===== src/rtl/ps2_key_decoder.sv =====
// Purpose : PS/2 keyboard receiver. It frames 11-bit serial words (start, 8 data bits LSB first,
//           odd parity, stop) and tracks the scancode of the key currently held down.
// Latency : key_code/key_strobe update 1 cycle after the stop bit is sampled. The stop bit is sampled
//           3 cycles after the ps2_clk pin falls: two synchronizer flops plus one edge stage.
// Backpres: none. The PS/2 device owns the timing, and every accepted byte is consumed on the next cycle.
//
// Ports
//   clock        system clock; all logic runs on its rising edge
//   reset_signal asynchronous, active-low reset
//   ps2_clk      raw PS/2 clock pin, asynchronous to clock
//   ps2_data     raw PS/2 data pin, asynchronous to clock
//   key_code     scancode of the held key, 8'h00 when no key is held
//   key_strobe   one-cycle pulse when a make code loads key_code (typematic repeats included)
//   frame_error  one-cycle pulse when a frame is discarded (bad stop bit, timeout, optional parity)
//
// Configuration
//   PS2_PARITY_CHECK_EN  when defined, frames failing odd parity are discarded with frame_error.
//                        When undefined, the parity bit is captured and then ignored.

module ps2_key_decoder #(
  parameter int TIMEOUT_CYCLES = 50000
) (
  input  logic       clock,
  input  logic       reset_signal,
  input  logic       ps2_clk,
  input  logic       ps2_data,
  output logic [7:0] key_code,
  output logic       key_strobe,
  output logic       frame_error
);

  localparam int              TW     = $clog2(TIMEOUT_CYCLES + 1);
  localparam logic [TW-1:0]   TO_MAX = TW'(TIMEOUT_CYCLES - 1);

  localparam logic [7:0] CODE_EXT   = 8'hE0;
  localparam logic [7:0] CODE_BREAK = 8'hF0;

  typedef enum logic [1:0] {
    IDLE   = 2'd0,
    DATA   = 2'd1,
    PARITY = 2'd2,
    STOP   = 2'd3
  } state_t;

  state_t state, state_nxt;

  // ---------------------------------------------------------------------------
  // Pin synchronizers. Stage 3 of the clock chain is only edge history;
  // the value on the data chain is already two flops deep when it is sampled.
  // ---------------------------------------------------------------------------
  logic clk_s1, clk_s2, clk_s3;
  logic dat_s1, dat_s2;
  logic ps2_fall;

  always_ff @(posedge clock or negedge reset_signal) begin
    if (!reset_signal) begin
      clk_s1 <= 1'b1;
      clk_s2 <= 1'b1;
      clk_s3 <= 1'b1;
      dat_s1 <= 1'b1;
      dat_s2 <= 1'b1;
    end else begin
      clk_s1 <= ps2_clk;
      clk_s2 <= clk_s1;
      clk_s3 <= clk_s2;
      dat_s1 <= ps2_data;
      dat_s2 <= dat_s1;
    end
  end

  assign ps2_fall = clk_s3 & ~clk_s2;

  // ---------------------------------------------------------------------------
  // Frame datapath registers
  // ---------------------------------------------------------------------------
  logic [2:0]    bit_cnt;
  logic [7:0]    shift_reg;
  logic          parity_bit;
  logic [TW-1:0] to_cnt;
  logic          timeout_hit;
  logic          parity_ok;
  logic          frame_ok;
  logic          frame_bad;
  logic          byte_vld;
  logic          break_pending;

  // A falling edge in the same cycle always wins over the timeout.
  assign timeout_hit = ~ps2_fall && (state != IDLE) && (to_cnt == TO_MAX);

`ifdef PS2_PARITY_CHECK_EN
  // Odd parity: data bits plus the parity bit must hold an odd number of ones.
  assign parity_ok = ^{shift_reg, parity_bit};
`else
  logic unused_parity;
  assign unused_parity = parity_bit;
  assign parity_ok     = 1'b1;
`endif

  // ---------------------------------------------------------------------------
  // Frame FSM: state register
  // ---------------------------------------------------------------------------
  always_ff @(posedge clock or negedge reset_signal) begin
    if (!reset_signal) begin
      state <= IDLE;
    end else begin
      state <= state_nxt;
    end
  end

  // ---------------------------------------------------------------------------
  // Frame FSM: next state and frame verdict
  // ---------------------------------------------------------------------------
  always_comb begin
    state_nxt = state;
    frame_ok  = 1'b0;
    frame_bad = 1'b0;

    case (state)
      IDLE: begin
        // A falling edge with data high is noise, not a start bit. Ignore it silently.
        if (ps2_fall && !dat_s2) begin
          state_nxt = DATA;
        end
      end
      DATA: begin
        if (ps2_fall && (bit_cnt == 3'd7)) begin
          state_nxt = PARITY;
        end
      end
      PARITY: begin
        if (ps2_fall) begin
          state_nxt = STOP;
        end
      end
      STOP: begin
        if (ps2_fall) begin
          state_nxt = IDLE;
          if (dat_s2 && parity_ok) begin
            frame_ok  = 1'b1;
          end else begin
            frame_bad = 1'b1;
          end
        end
      end
      default: begin
        state_nxt = IDLE;
      end
    endcase

    if (timeout_hit) begin
      state_nxt = IDLE;
      frame_bad = 1'b1;
    end
  end

  // ---------------------------------------------------------------------------
  // Bit capture and inactivity timer
  // ---------------------------------------------------------------------------
  always_ff @(posedge clock or negedge reset_signal) begin
    if (!reset_signal) begin
      bit_cnt    <= 3'd0;
      shift_reg  <= 8'h00;
      parity_bit <= 1'b0;
      to_cnt     <= '0;
    end else begin
      if (ps2_fall) begin
        case (state)
          IDLE: begin
            if (!dat_s2) begin
              bit_cnt   <= 3'd0;
              shift_reg <= 8'h00;
            end
          end
          DATA: begin
            shift_reg[bit_cnt] <= dat_s2;
            bit_cnt            <= bit_cnt + 3'd1;
          end
          PARITY: begin
            parity_bit <= dat_s2;
          end
          default: begin
          end
        endcase
      end

      if (ps2_fall || (state == IDLE) || timeout_hit) begin
        to_cnt <= '0;
      end else begin
        to_cnt <= to_cnt + TW'(1);
      end
    end
  end

  // ---------------------------------------------------------------------------
  // Byte hand-off. shift_reg is not touched again until the next start bit.
  // The start bit is sampled on a later edge than the one that consumes byte_vld,
  // so reading shift_reg directly on the following cycle is safe.
  // ---------------------------------------------------------------------------
  always_ff @(posedge clock or negedge reset_signal) begin
    if (!reset_signal) begin
      byte_vld    <= 1'b0;
      frame_error <= 1'b0;
    end else begin
      byte_vld    <= frame_ok;
      frame_error <= frame_bad;
    end
  end

  // ---------------------------------------------------------------------------
  // Scancode interpretation.
  //   E0 (extended prefix): dropped, so E0 xx behaves like xx and E0 F0 xx like F0 xx.
  //   F0 arms break. The next ordinary byte releases the key only if it matches the held key.
  // ---------------------------------------------------------------------------
  always_ff @(posedge clock or negedge reset_signal) begin
    if (!reset_signal) begin
      key_code      <= 8'h00;
      key_strobe    <= 1'b0;
      break_pending <= 1'b0;
    end else begin
      key_strobe <= 1'b0;
      if (byte_vld) begin
        if (shift_reg == CODE_EXT) begin
          // prefix only
        end else if (shift_reg == CODE_BREAK) begin
          break_pending <= 1'b1;
        end else if (break_pending) begin
          break_pending <= 1'b0;
          if (shift_reg == key_code) begin
            key_code <= 8'h00;
          end
        end else begin
          key_code   <= shift_reg;
          key_strobe <= 1'b1;
        end
      end
    end
  end

endmodule


===== config.mk =====
export PLATFORM = asap7
export DESIGN_NAME = ps2_key_decoder
export DESIGN_NICKNAME = d
export VERILOG_FILES = /design/src/rtl/ps2_key_decoder.sv
export SDC_FILE = /design/constraint.sdc
export NUM_CORES = 1
export LEC_CHECK = 0
export BUFFER_PORTS_ARGS = -buffer_cell BUFx2_ASAP7_75t_R
export CORE_UTILIZATION = 50
export CORNER = TC
export CTS_CLUSTER_DIAMETER = 5
export CTS_CLUSTER_SIZE = 30
export DETAILED_ROUTE_END_ITERATION = 8
export PLACE_DENSITY = 0.69
export SYNTH_ARGS = -nofsm -noshare
export SYNTH_HDL_FRONTEND = slang
export SYNTH_SLANG_ARGS = --single-unit

===== constraint.sdc =====
# times in ps, capacitances in fF
create_clock -name clock -period 782 [get_ports clock]
set_clock_uncertainty 20 [all_clocks]
set_input_delay 78.2 -clock clock [delete_from_list [all_inputs] [get_ports clock]]
set_output_delay 78.2 -clock clock [all_outputs]
set_load 2 [all_outputs]

==> metrics, run 1 <==
Switch Pwr 0.06865 mW; unrepaired setup endpoints after global routing false; Setup crit end kind register; Unique masters post-synth 26; n_diodes 0; Slew Viols, Final 0; clock power share 0.221; Worst-Skew Late Latency 57 ps; port bufs 13; Max Clk Rate 2.757 GHz; Setup Viol. Count Final 0; critical path's slowest cell DFFASRHQNx1; WL M4 39 µm; CTS Buffer Depth 2; cts repair resizes 0; Worst R2R End to_cnt[15]; max reg flops 16; share of layout cells above drive strength 1 0.1868; Critical Path AT 384 ps; PwrDens 4400 nW/µm²; top sig layer M5; area of the die 102.0 µm²; setup ws final 419.3 ps; GPL Wtd Cong 0.5171; global-route wire length before repair 855 µm; Hold Crit Class in -> reg; Synth Warn # 1; gr ovfl total 0; drt first-iter violations 59; Crit Path Class reg -> reg; Least-Margin Pin Slew 204.9 ps; Leak 24.14 nW; WHS Endpoint clk_s1; pin count of the biggest net entering global routing 47; die height 10.10 µm; critical path cell sequence OR5x1 -> OR5x1 -> OR3x1 -> XOR2x2 -> AND2x4; Detailed Route WL 496 µm; vias in the first global route 1,933; Finished Layout Cells 331; Slowest Stage Delay on Critical Path 88 ps; CTS tree done; IO Count 14; Initial Util 0.5205; syn_area_per_cell 0.1547 µm²; clock period minus worst slack 362.7 ps; sequential share of power 0.451; Die Wd 10.10 µm; max_cap viols 0; crit share post-route 0.4638; CTS buffer count 5; worst reg2reg startpoint to_cnt[0]; r2r setup slk 419 ps; DP Wirelength 356 µm; routed length on M2 191 µm; Final ANT Viol Nets 0; row count 29; critical hold path startpoint ps2_clk; sequential share of the synthesized area 0.5318; CTS root buf BUFx2; Relative slew margins 0.3597; Hold Path Depth 2; peak fanout along the critical path 7; Final Hold Vio Count 0; status complete, no violations; wire per inst 1.498 µm; gr usage total 0.06436; DP Area 36.87 µm²; area growth from synthesis to final layout 15.21%; vias 2,080; worst path bufs/invs 0; Top Family by Delay on Critical Path simple AND/OR/NAND/NOR gates; Peak VDD IR 1.356 mV; Startpoint Class register; Final Net Count 276; final instance area 37.78 µm²; critical path's most frequent cell OR5x1; M3 WL 257 µm; Residual DRC 0; DRT Pass-1 Iters 2; setup TNS 0 ps; mapped cell area 32.79 µm²; Int Power 0.09754 mW; CP Data Required Time 804 ps; worst reg2reg path depth 5; vias per cell 6.284; FF+latch count, synth 46; clock slew at reported path FFs 44 ps; Place WS 429.5 ps; synthesized instance count 212; CTS H-Tree Depth 2; core footprint 63.00 µm²; switch share 0.4130; clock sinks 46; Placed Instances 321; Comb pwr share 0.328; most frequent cells in the layout DFFASRHQNx1 (46), TIEHIx1 (46), INVx1 (32), BUFx2 (20), NAND2x1 (19)
logic make-up (layout without fill, tap and decap cells):
logic type	Yosys count	count (layout)	synth area share
AOI/OAI and AO/OA	44	44	0.1543
DFF	46	46	0.5318
other	1	46	0.001334
buffers and inverters	39	55	0.05869
xor gates and xnor gates	11	11	0.05380
and+or+nand+nor	71	71	0.2001
cell usage after synthesis:
| cell type | number | area share |
|---|---|---|
| AO21x1 | 9 | 0.024 |
| NAND2x1 | 19 | 0.051 |
| OR5x1 | 5 | 0.018 |
| AND4x1 | 4 | 0.012 |
| AND5x1 | 1 | 0.0036 |
| AND3x1 | 13 | 0.035 |
| INVx1 | 32 | 0.043 |
| OAI22x1 | 8 | 0.036 |
| OR2x2 | 2 | 0.0053 |
| OAI21x1 | 7 | 0.025 |
| XOR2x2 | 2 | 0.0098 |
| AND2x2 | 7 | 0.019 |
| BUFx3 | 1 | 0.0027 |
| AO22x1 | 1 | 0.0040 |
| AOI21x1 | 7 | 0.025 |
| DFFASRHQNx1 | 46 | 0.53 |
| OR4x1 | 4 | 0.012 |
| OA211x2 | 3 | 0.011 |
| BUFx2 | 6 | 0.013 |
| OA21x2 | 4 | 0.012 |
| AO32x1 | 5 | 0.018 |
| NOR2x1 | 3 | 0.0080 |
| XNOR2x2 | 9 | 0.044 |
| OR3x1 | 12 | 0.032 |
| AND2x4 | 1 | 0.0044 |
| TIEHIx1 | 1 | 0.0013 |
worst reg2reg max path: cells and delay by family, from the launching register on:
family        cells  stage delay, ps
simple gates      4             203
flops             1              88
xor+xnor          1              37
how the worst max path moves through the flow:
stage	start	end	cells after the start
floorplan	to_cnt[0]	to_cnt[15]	6
global placement	to_cnt[0]	to_cnt[15]	5
detailed placement	to_cnt[0]	to_cnt[15]	5
CTS	to_cnt[0]	to_cnt[15]	5
global route	to_cnt[0]	to_cnt[15]	5
finish	to_cnt[0]	to_cnt[15]	5
power groups by stage:
| stage | Clock, mW | Combinational [mW] | Sequential [mW] |
|---|---|---|---|
| 2_1_floorplan | 0 | 0.0545 | 0.0694 |
| 5_1_grt | 0.0395 | 0.0575 | 0.0760 |
| 4_1_cts | 0.0378 | 0.0544 | 0.0748 |
| 3_5_place_dp | 0 | 0.0540 | 0.0767 |
| 6_report | 0.0367 | 0.0546 | 0.0749 |
| 3_3_place_gp | 0 | 0.0539 | 0.0764 |
layout make-up:
| type | count | area, µm² |
|---|---|---|
| fillers | 388 | 25.22 |
| well taps | 58 | 1.691 |
| inverters | 32 | 1.400 |
| multi-input cells | 126 | 13.38 |
| clock buffers | 6 | 0.5686 |
| tie cells | 46 | 2.012 |
| repair buffers | 15 | 1.094 |
| flip-flops and latches | 46 | 17.44 |
| clock inverters | 2 | 0.1895 |
through the flow:
stage | hold WS (ps) | utilization | total power, mW
5_1_grt | 5.778 | 0.5996 | 0.1730
3_3_place_gp | 26.80 | 0.5853 | 0.1303
2_1_floorplan | 26.63 | - | 0.1239
6_report | 10.28 | 0.5996 | 0.1662
3_5_place_dp | 27.44 | 0.5853 | 0.1307
4_1_cts | 8.683 | 0.5996 | 0.1671
routing by layer:
layer,vias to the layer above,GRT usage
M1,794,-
M5,0,0.01352
M4,6,0.02109
M3,73,0.1350
M2,1207,0.1438
M6,0,0
M7,-,0
timing repair:
item                      in CTS  in global routing
hold endpoints to repair       2                  0
hold buffers                   2                  0
setup buffers                  0                  0
(Power assumes the default switching activity.)
==> inputs of run 2 (changes only) <==
--- a/config.mk
+++ b/config.mk
@@ -11,7 +11,7 @@
 export CTS_CLUSTER_DIAMETER = 5
 export CTS_CLUSTER_SIZE = 30
 export DETAILED_ROUTE_END_ITERATION = 8
-export PLACE_DENSITY = 0.69
+export PLACE_DENSITY = 0.72
 export SYNTH_ARGS = -nofsm -noshare
 export SYNTH_HDL_FRONTEND = slang
 export SYNTH_SLANG_ARGS = --single-unit
==> constraint.sdc (replaced) <==
# times in ps, capacitances in fF
create_clock -name clock -period 320 [get_ports clock]
set_clock_uncertainty 20 [all_clocks]
set_input_delay 32 -clock clock [delete_from_list [all_inputs] [get_ports clock]]
set_output_delay 32 -clock clock [all_outputs]
set_load 2 [all_outputs]
==> metrics, run 2 (synthesis results as in run 1) <==
share of layout cells above drive strength 1 0.2575; status complete, no violations; clock slew at reported path FFs 43 ps; Final Hold Vio Count 0; CTS tree done; Final ANT Viol Nets 0; Residual DRC 0; Setup crit end kind register; max_cap viols 0; CTS buffer count 5; sequential share of power 0.394; Slew Viols, Final 0; Detailed Route WL 537 µm; most frequent cells in the layout DFFASRHQNx1 (46), TIEHIx1 (46), INVx1 (32), BUFx2 (31), NAND2x1 (19); Critical Path AT 336 ps; Int Power 0.2616 mW; Comb pwr share 0.382; worst reg2reg startpoint to_cnt[2]; M4 global-route usage 0.02311; r2r setup slk 3 ps; Final Net Count 302; pin count of the biggest net entering global routing 24; vias 2,225; CTS root buf BUFx2; GR peak layer M2; gr ovfl total 0; Initial Util 0.5205; # fillers 348; CP Data Required Time 340 ps; Placed Instances 334; drt first-iter violations 61; Relative slew margins 0.6461; area growth from synthesis to final layout 21.88%; final instance area 39.96 µm²; vias per cell 6.232; cts repair resizes 0; Crit Path Class reg -> reg; global-route wire length before repair 914 µm; n_diodes 0; area of the die 102.0 µm²; DP Wirelength 381 µm; gr usage total 0.06974; wire per inst 1.504 µm; clock power share 0.225; port bufs 13; Worst R2R End to_cnt[12]; clock sinks 46; row count 29; Hold Crit Class in -> async; fin util 0.6343; max reg flops 16; peak fanout along the critical path 5; switch share 0.3927; Switch Pwr 0.1692 mW; DRT Pass-1 Iters 3; Finished Layout Cells 357; hold slack 14.47 ps; Setup Viol. Count Final 0; Max Clk Rate 3.158 GHz; unrepaired setup endpoints after global routing true; crit share post-route 0.9895; GR Util M2 0.1563; core footprint 63.00 µm²; vias in the first global route 2,049; die height 10.10 µm; Peak VDD IR 2.592 mV; worst reg2reg path depth 6; GPL Wtd Cong 0.5509; Leak 27.51 nW; M3 usage 0.1447; Die Wd 10.10 µm; IO Count 14; PwrDens 10,780 nW/µm²; CTS H-Tree Depth 2; clock period minus worst slack 316.6 ps; Worst-Skew Late Latency 57 ps; Least-Margin Pin Slew 113.2 ps; Startpoint Class register; DP Area 38.01 µm²; CTS Buffer Depth 2
-- run 2: critical path, stage by stage, from the launching register on --
cell and delay (ps):
DFFASRHQNx1 69, OR5x1 54, OR5x1 64, BUFx3 30, OR2x2 25, NAND2x1 11, AND3x1 26
-- run 2: how the worst max path moves through the flow --
stage	from	end	slack (ps)	depth (start not counted)
2_1_floorplan	to_cnt[0]	to_cnt[15]	-15	6
3_3_place_gp	to_cnt[2]	to_cnt[15]	4	5
3_5_place_dp	to_cnt[2]	to_cnt[15]	2	5
4_1_cts	to_cnt[3]	to_cnt[15]	6	5
5_1_grt	to_cnt[3]	to_cnt[12]	-2	6
6_report	to_cnt[2]	to_cnt[12]	3	6
-- run 2: repair_timing --
action                                  4_1_cts  5_1_grt
hold buffers                                 13        0
hold endpoints to repair                     30        0
endpoints found under the setup margin        2        2
setup buffers                                 2        0
-- run 2: routing by layer --
layer	vias up	routed length [µm]
M2	1284	217
M7	-	0
M3	86	274
M6	0	0
M5	0	8
M4	9	36
M1	846	-
-- run 2: metrics by stage --
step	TNS, ps	worst slack [ps]	total power, mW
after CTS	0	5.636	0.4325
after global placement	0	3.510	0.3328
after global routing	-4.529	-2.409	0.4482
final	0	3.353	0.4309
after detailed placement	0	1.753	0.3345
after floorplan	-17.25	-15.38	0.3028
-- run 2: area by class of cell --
type	count	area [µm²]	share of cell area
flip-flops and latches	46	17.44	0.4363
clock buffers	7	0.7436	0.01861
repair buffers	41	3.208	0.08026
well taps	58	1.691	0.04232
inverters	32	1.400	0.03502
tie cells	46	2.012	0.05035
clock inverters	1	0.08748	0.002189
multi-input cells	126	13.38	0.3349
-- run 2: power groups by stage --
stage	sequential [mW]	combinational (mW)	clock [mW]
6_report	0.170	0.165	0.0968
5_1_grt	0.172	0.174	0.103
4_1_cts	0.170	0.164	0.0983
3_5_place_dp	0.175	0.160	0
3_3_place_gp	0.174	0.159	0
2_1_floorplan	0.170	0.133	0
==> inputs of run 3 (changes only) <==
--- a/config.mk
+++ b/config.mk
@@ -5,13 +5,15 @@
 export SDC_FILE = /design/constraint.sdc
 export NUM_CORES = 1
 export LEC_CHECK = 0
+export ABC_AREA = 1
 export BUFFER_PORTS_ARGS = -buffer_cell BUFx2_ASAP7_75t_R
-export CORE_UTILIZATION = 50
+export CORE_MARGIN = 1.2
+export CORE_UTILIZATION = 55
 export CORNER = TC
 export CTS_CLUSTER_DIAMETER = 5
 export CTS_CLUSTER_SIZE = 30
 export DETAILED_ROUTE_END_ITERATION = 8
-export PLACE_DENSITY = 0.72
+export PLACE_DENSITY = 0.77
 export SYNTH_ARGS = -nofsm -noshare
 export SYNTH_HDL_FRONTEND = slang
 export SYNTH_SLANG_ARGS = --single-unit
==> metrics, run 3 <==
status complete, no violations; M4 global-route usage 0.01315; Final Total Pwr 0.5074 mW; Relative slew margins 0.7046; sequential share of the synthesized area 0.4307; crit share post-route 0.9120; mapped cell area 40.49 µm²; Slowest Stage Delay on Critical Path 89 ps; most frequent cells in the layout INVx1 (51), DFFASRHQNx1 (46), TIEHIx1 (46), BUFx2 (32), NAND2x1 (30); gr usage total 0.06811; vias per cell 5.912; fin util 0.6574; Residual DRC 0; Synth async-reset ratio 1.000; area fraction of the dominant cell type after synthesis 0.4307; PwrDens 10,810 nW/µm²; critical path's slowest cell DFFASRHQNx1; Startpoint Class register; port bufs 13; Leak 31.69 nW; DRT Pass-1 Iters 2; setup TNS 0 ps; Synth area leader DFFASRHQNx1; n_diodes 0; worst path bufs/invs 1; Unique masters post-synth 26; GPL Wtd Cong 0.5411; Finished Layout Cells 434; pin count of the biggest net entering global routing 23; wire per inst 1.447 µm; top_reg_cell synth DFFASRHQNx1; clock sinks 46; syn_area_per_cell 0.1382 µm²; synthesized instance count 293; Final ANT Viol Nets 0; GR Util M2 0.1540; die height 10.98 µm; core footprint 71.41 µm²; DP Wirelength 479.4 µm; row count 31; global-route wire length before repair 1.094 mm; commonest non-fill, non-tap cell in the layout INVx1; CTS H-Tree Depth 2; synth cell count leaders INVx1 (51), DFFASRHQNx1 (46), NAND2x1 (30); max_cap viols 0; Critical Path AT 313 ps; drt first-iter violations 36; Top Family by Delay on Critical Path simple AND/OR/NAND/NOR gates; peak fanout along the critical path 9; Slew Viols, Final 0; Placed Instances 412; Worst-Skew Late Latency 57 ps; unrepaired setup endpoints after global routing false; CP Data Required Time 341 ps; clock slew at reported path FFs 42 ps; Crit Path Class reg -> reg; area growth from synthesis to final layout 15.95%; CTS buffer count 5; gr ovfl total 0; leading post-synthesis cells by cell area DFFASRHQNx1 (43%), NAND2x1 (6.5%), NOR2x1 (6.0%); clock period minus worst slack 291.8 ps; share of layout cells above drive strength 1 0.2124; M3 usage 0.1458; vias in the first global route 2,481; GR peak layer M2; IO Count 14; Final Hold Vio Count 0; FF+latch count, synth 46; Setup Viol. Count Final 0; top-count cell post-synth INVx1; Initial Util 0.5670; Setup crit end kind register; Max Clk Rate 3.427 GHz; CTS root buf BUFx2; Hold Crit Class in -> async; vias 2,566; CTS tree done; cts repair resizes 0; max reg flops 16; Detailed Route WL 628 µm; Least-Margin Pin Slew 94.54 ps; Final Net Count 375; CTS Buffer Depth 2; area of the die 120.5 µm²; Peak VDD IR 3.219 mV; Synth Warn # 1; Die Wd 10.98 µm; critical path cell sequence NAND2x1 -> INVx1 -> NAND2x1 -> NOR2x1 -> NAND2x2 -> NAND2x2 -> AO21x1 -> NOR2x2
run 3: cell count changes after synthesis, sizes merged, moves of 4 or more:
cell   previous run  this run
OAI22             8         0
NOR2              3        35
NAND3             0        13
AND2              8        13
AO21              9        17
OR3              12         5
AND4              4         0
INV              32        54
NAND2            19        34
AOI21             7        13
OR5               5         0
OAI21             7        20
run 3: what timing repair did:
item                      in CTS  in global routing
setup buffers                  0                  0
hold buffers                  14                  0
hold endpoints to repair      29                  0
run 3: routing by layer:
metal	wire length, µm	share of wire
M3	330	0.53
M7	0	0
M5	9	0.014
M6	0	0
M2	251	0.40
M4	37	0.059
run 3: final cells by class:
cell class / count / area [µm²]
Clock buffer: 7 / 0.7727
Tie cell: 46 / 2.012
Timing Repair Buffer: 31 / 2.377
Clock inverter: 1 / 0.07290
Sequential cell: 46 / 17.44
Multi-Input combinational cell: 187 / 20.05
Inverter: 54 / 2.420
Tap cell: 62 / 1.808
Fill cell: 394 / 24.47
run 3: cells by family after synthesis:
family,share of synthesized area
AOI/OAI and AO/OA,0.1530
xor gates and xnor gates,0.03961
buffers and inverters,0.07310
DFF,0.4307
other,0.001080
and+or+nand+nor,0.3025
run 3: where the power goes:
part           internal (mW)  leakage (nW)  switching [mW]
Sequential             0.147          6.86          0.0292
Combinational         0.0932          23.8           0.140
Clock                 0.0434          1.03          0.0547
Total                  0.283          31.7           0.224
run 3: worst paths after layout:
kind	depth (start not counted)	start	slack, ps	end
min in group clock	5	ps2_clk	15	clk_s1
max in group asynchronous	6	reset_signal	185	state[0]
hold reg to reg	1	clk_s1	26	clk_s2
setup reg to reg	8	to_cnt[5]	28	to_cnt[13]
setup / recovery	8	to_cnt[5]	28	to_cnt[13]
hold / removal	5	reset_signal	15	dat_s2
run 3: stage by stage:
step	cell area, µm²	worst slack (ps)	hold WS (ps)
2_1_floorplan	42.46	53.85	-14.67
3_3_place_gp	45.08	42.08	17.47
3_5_place_dp	45.08	34.82	17.50
4_1_cts	46.95	28.07	13.84
5_1_grt	46.95	18.48	12.32
6_report	46.95	28.17	15.06
run 3: worst min-delay path, cell delays in order:
cell and delay, ps:
BUFx2 13, BUFx2 16, BUFx2 16, BUFx2 16, BUFx2 28
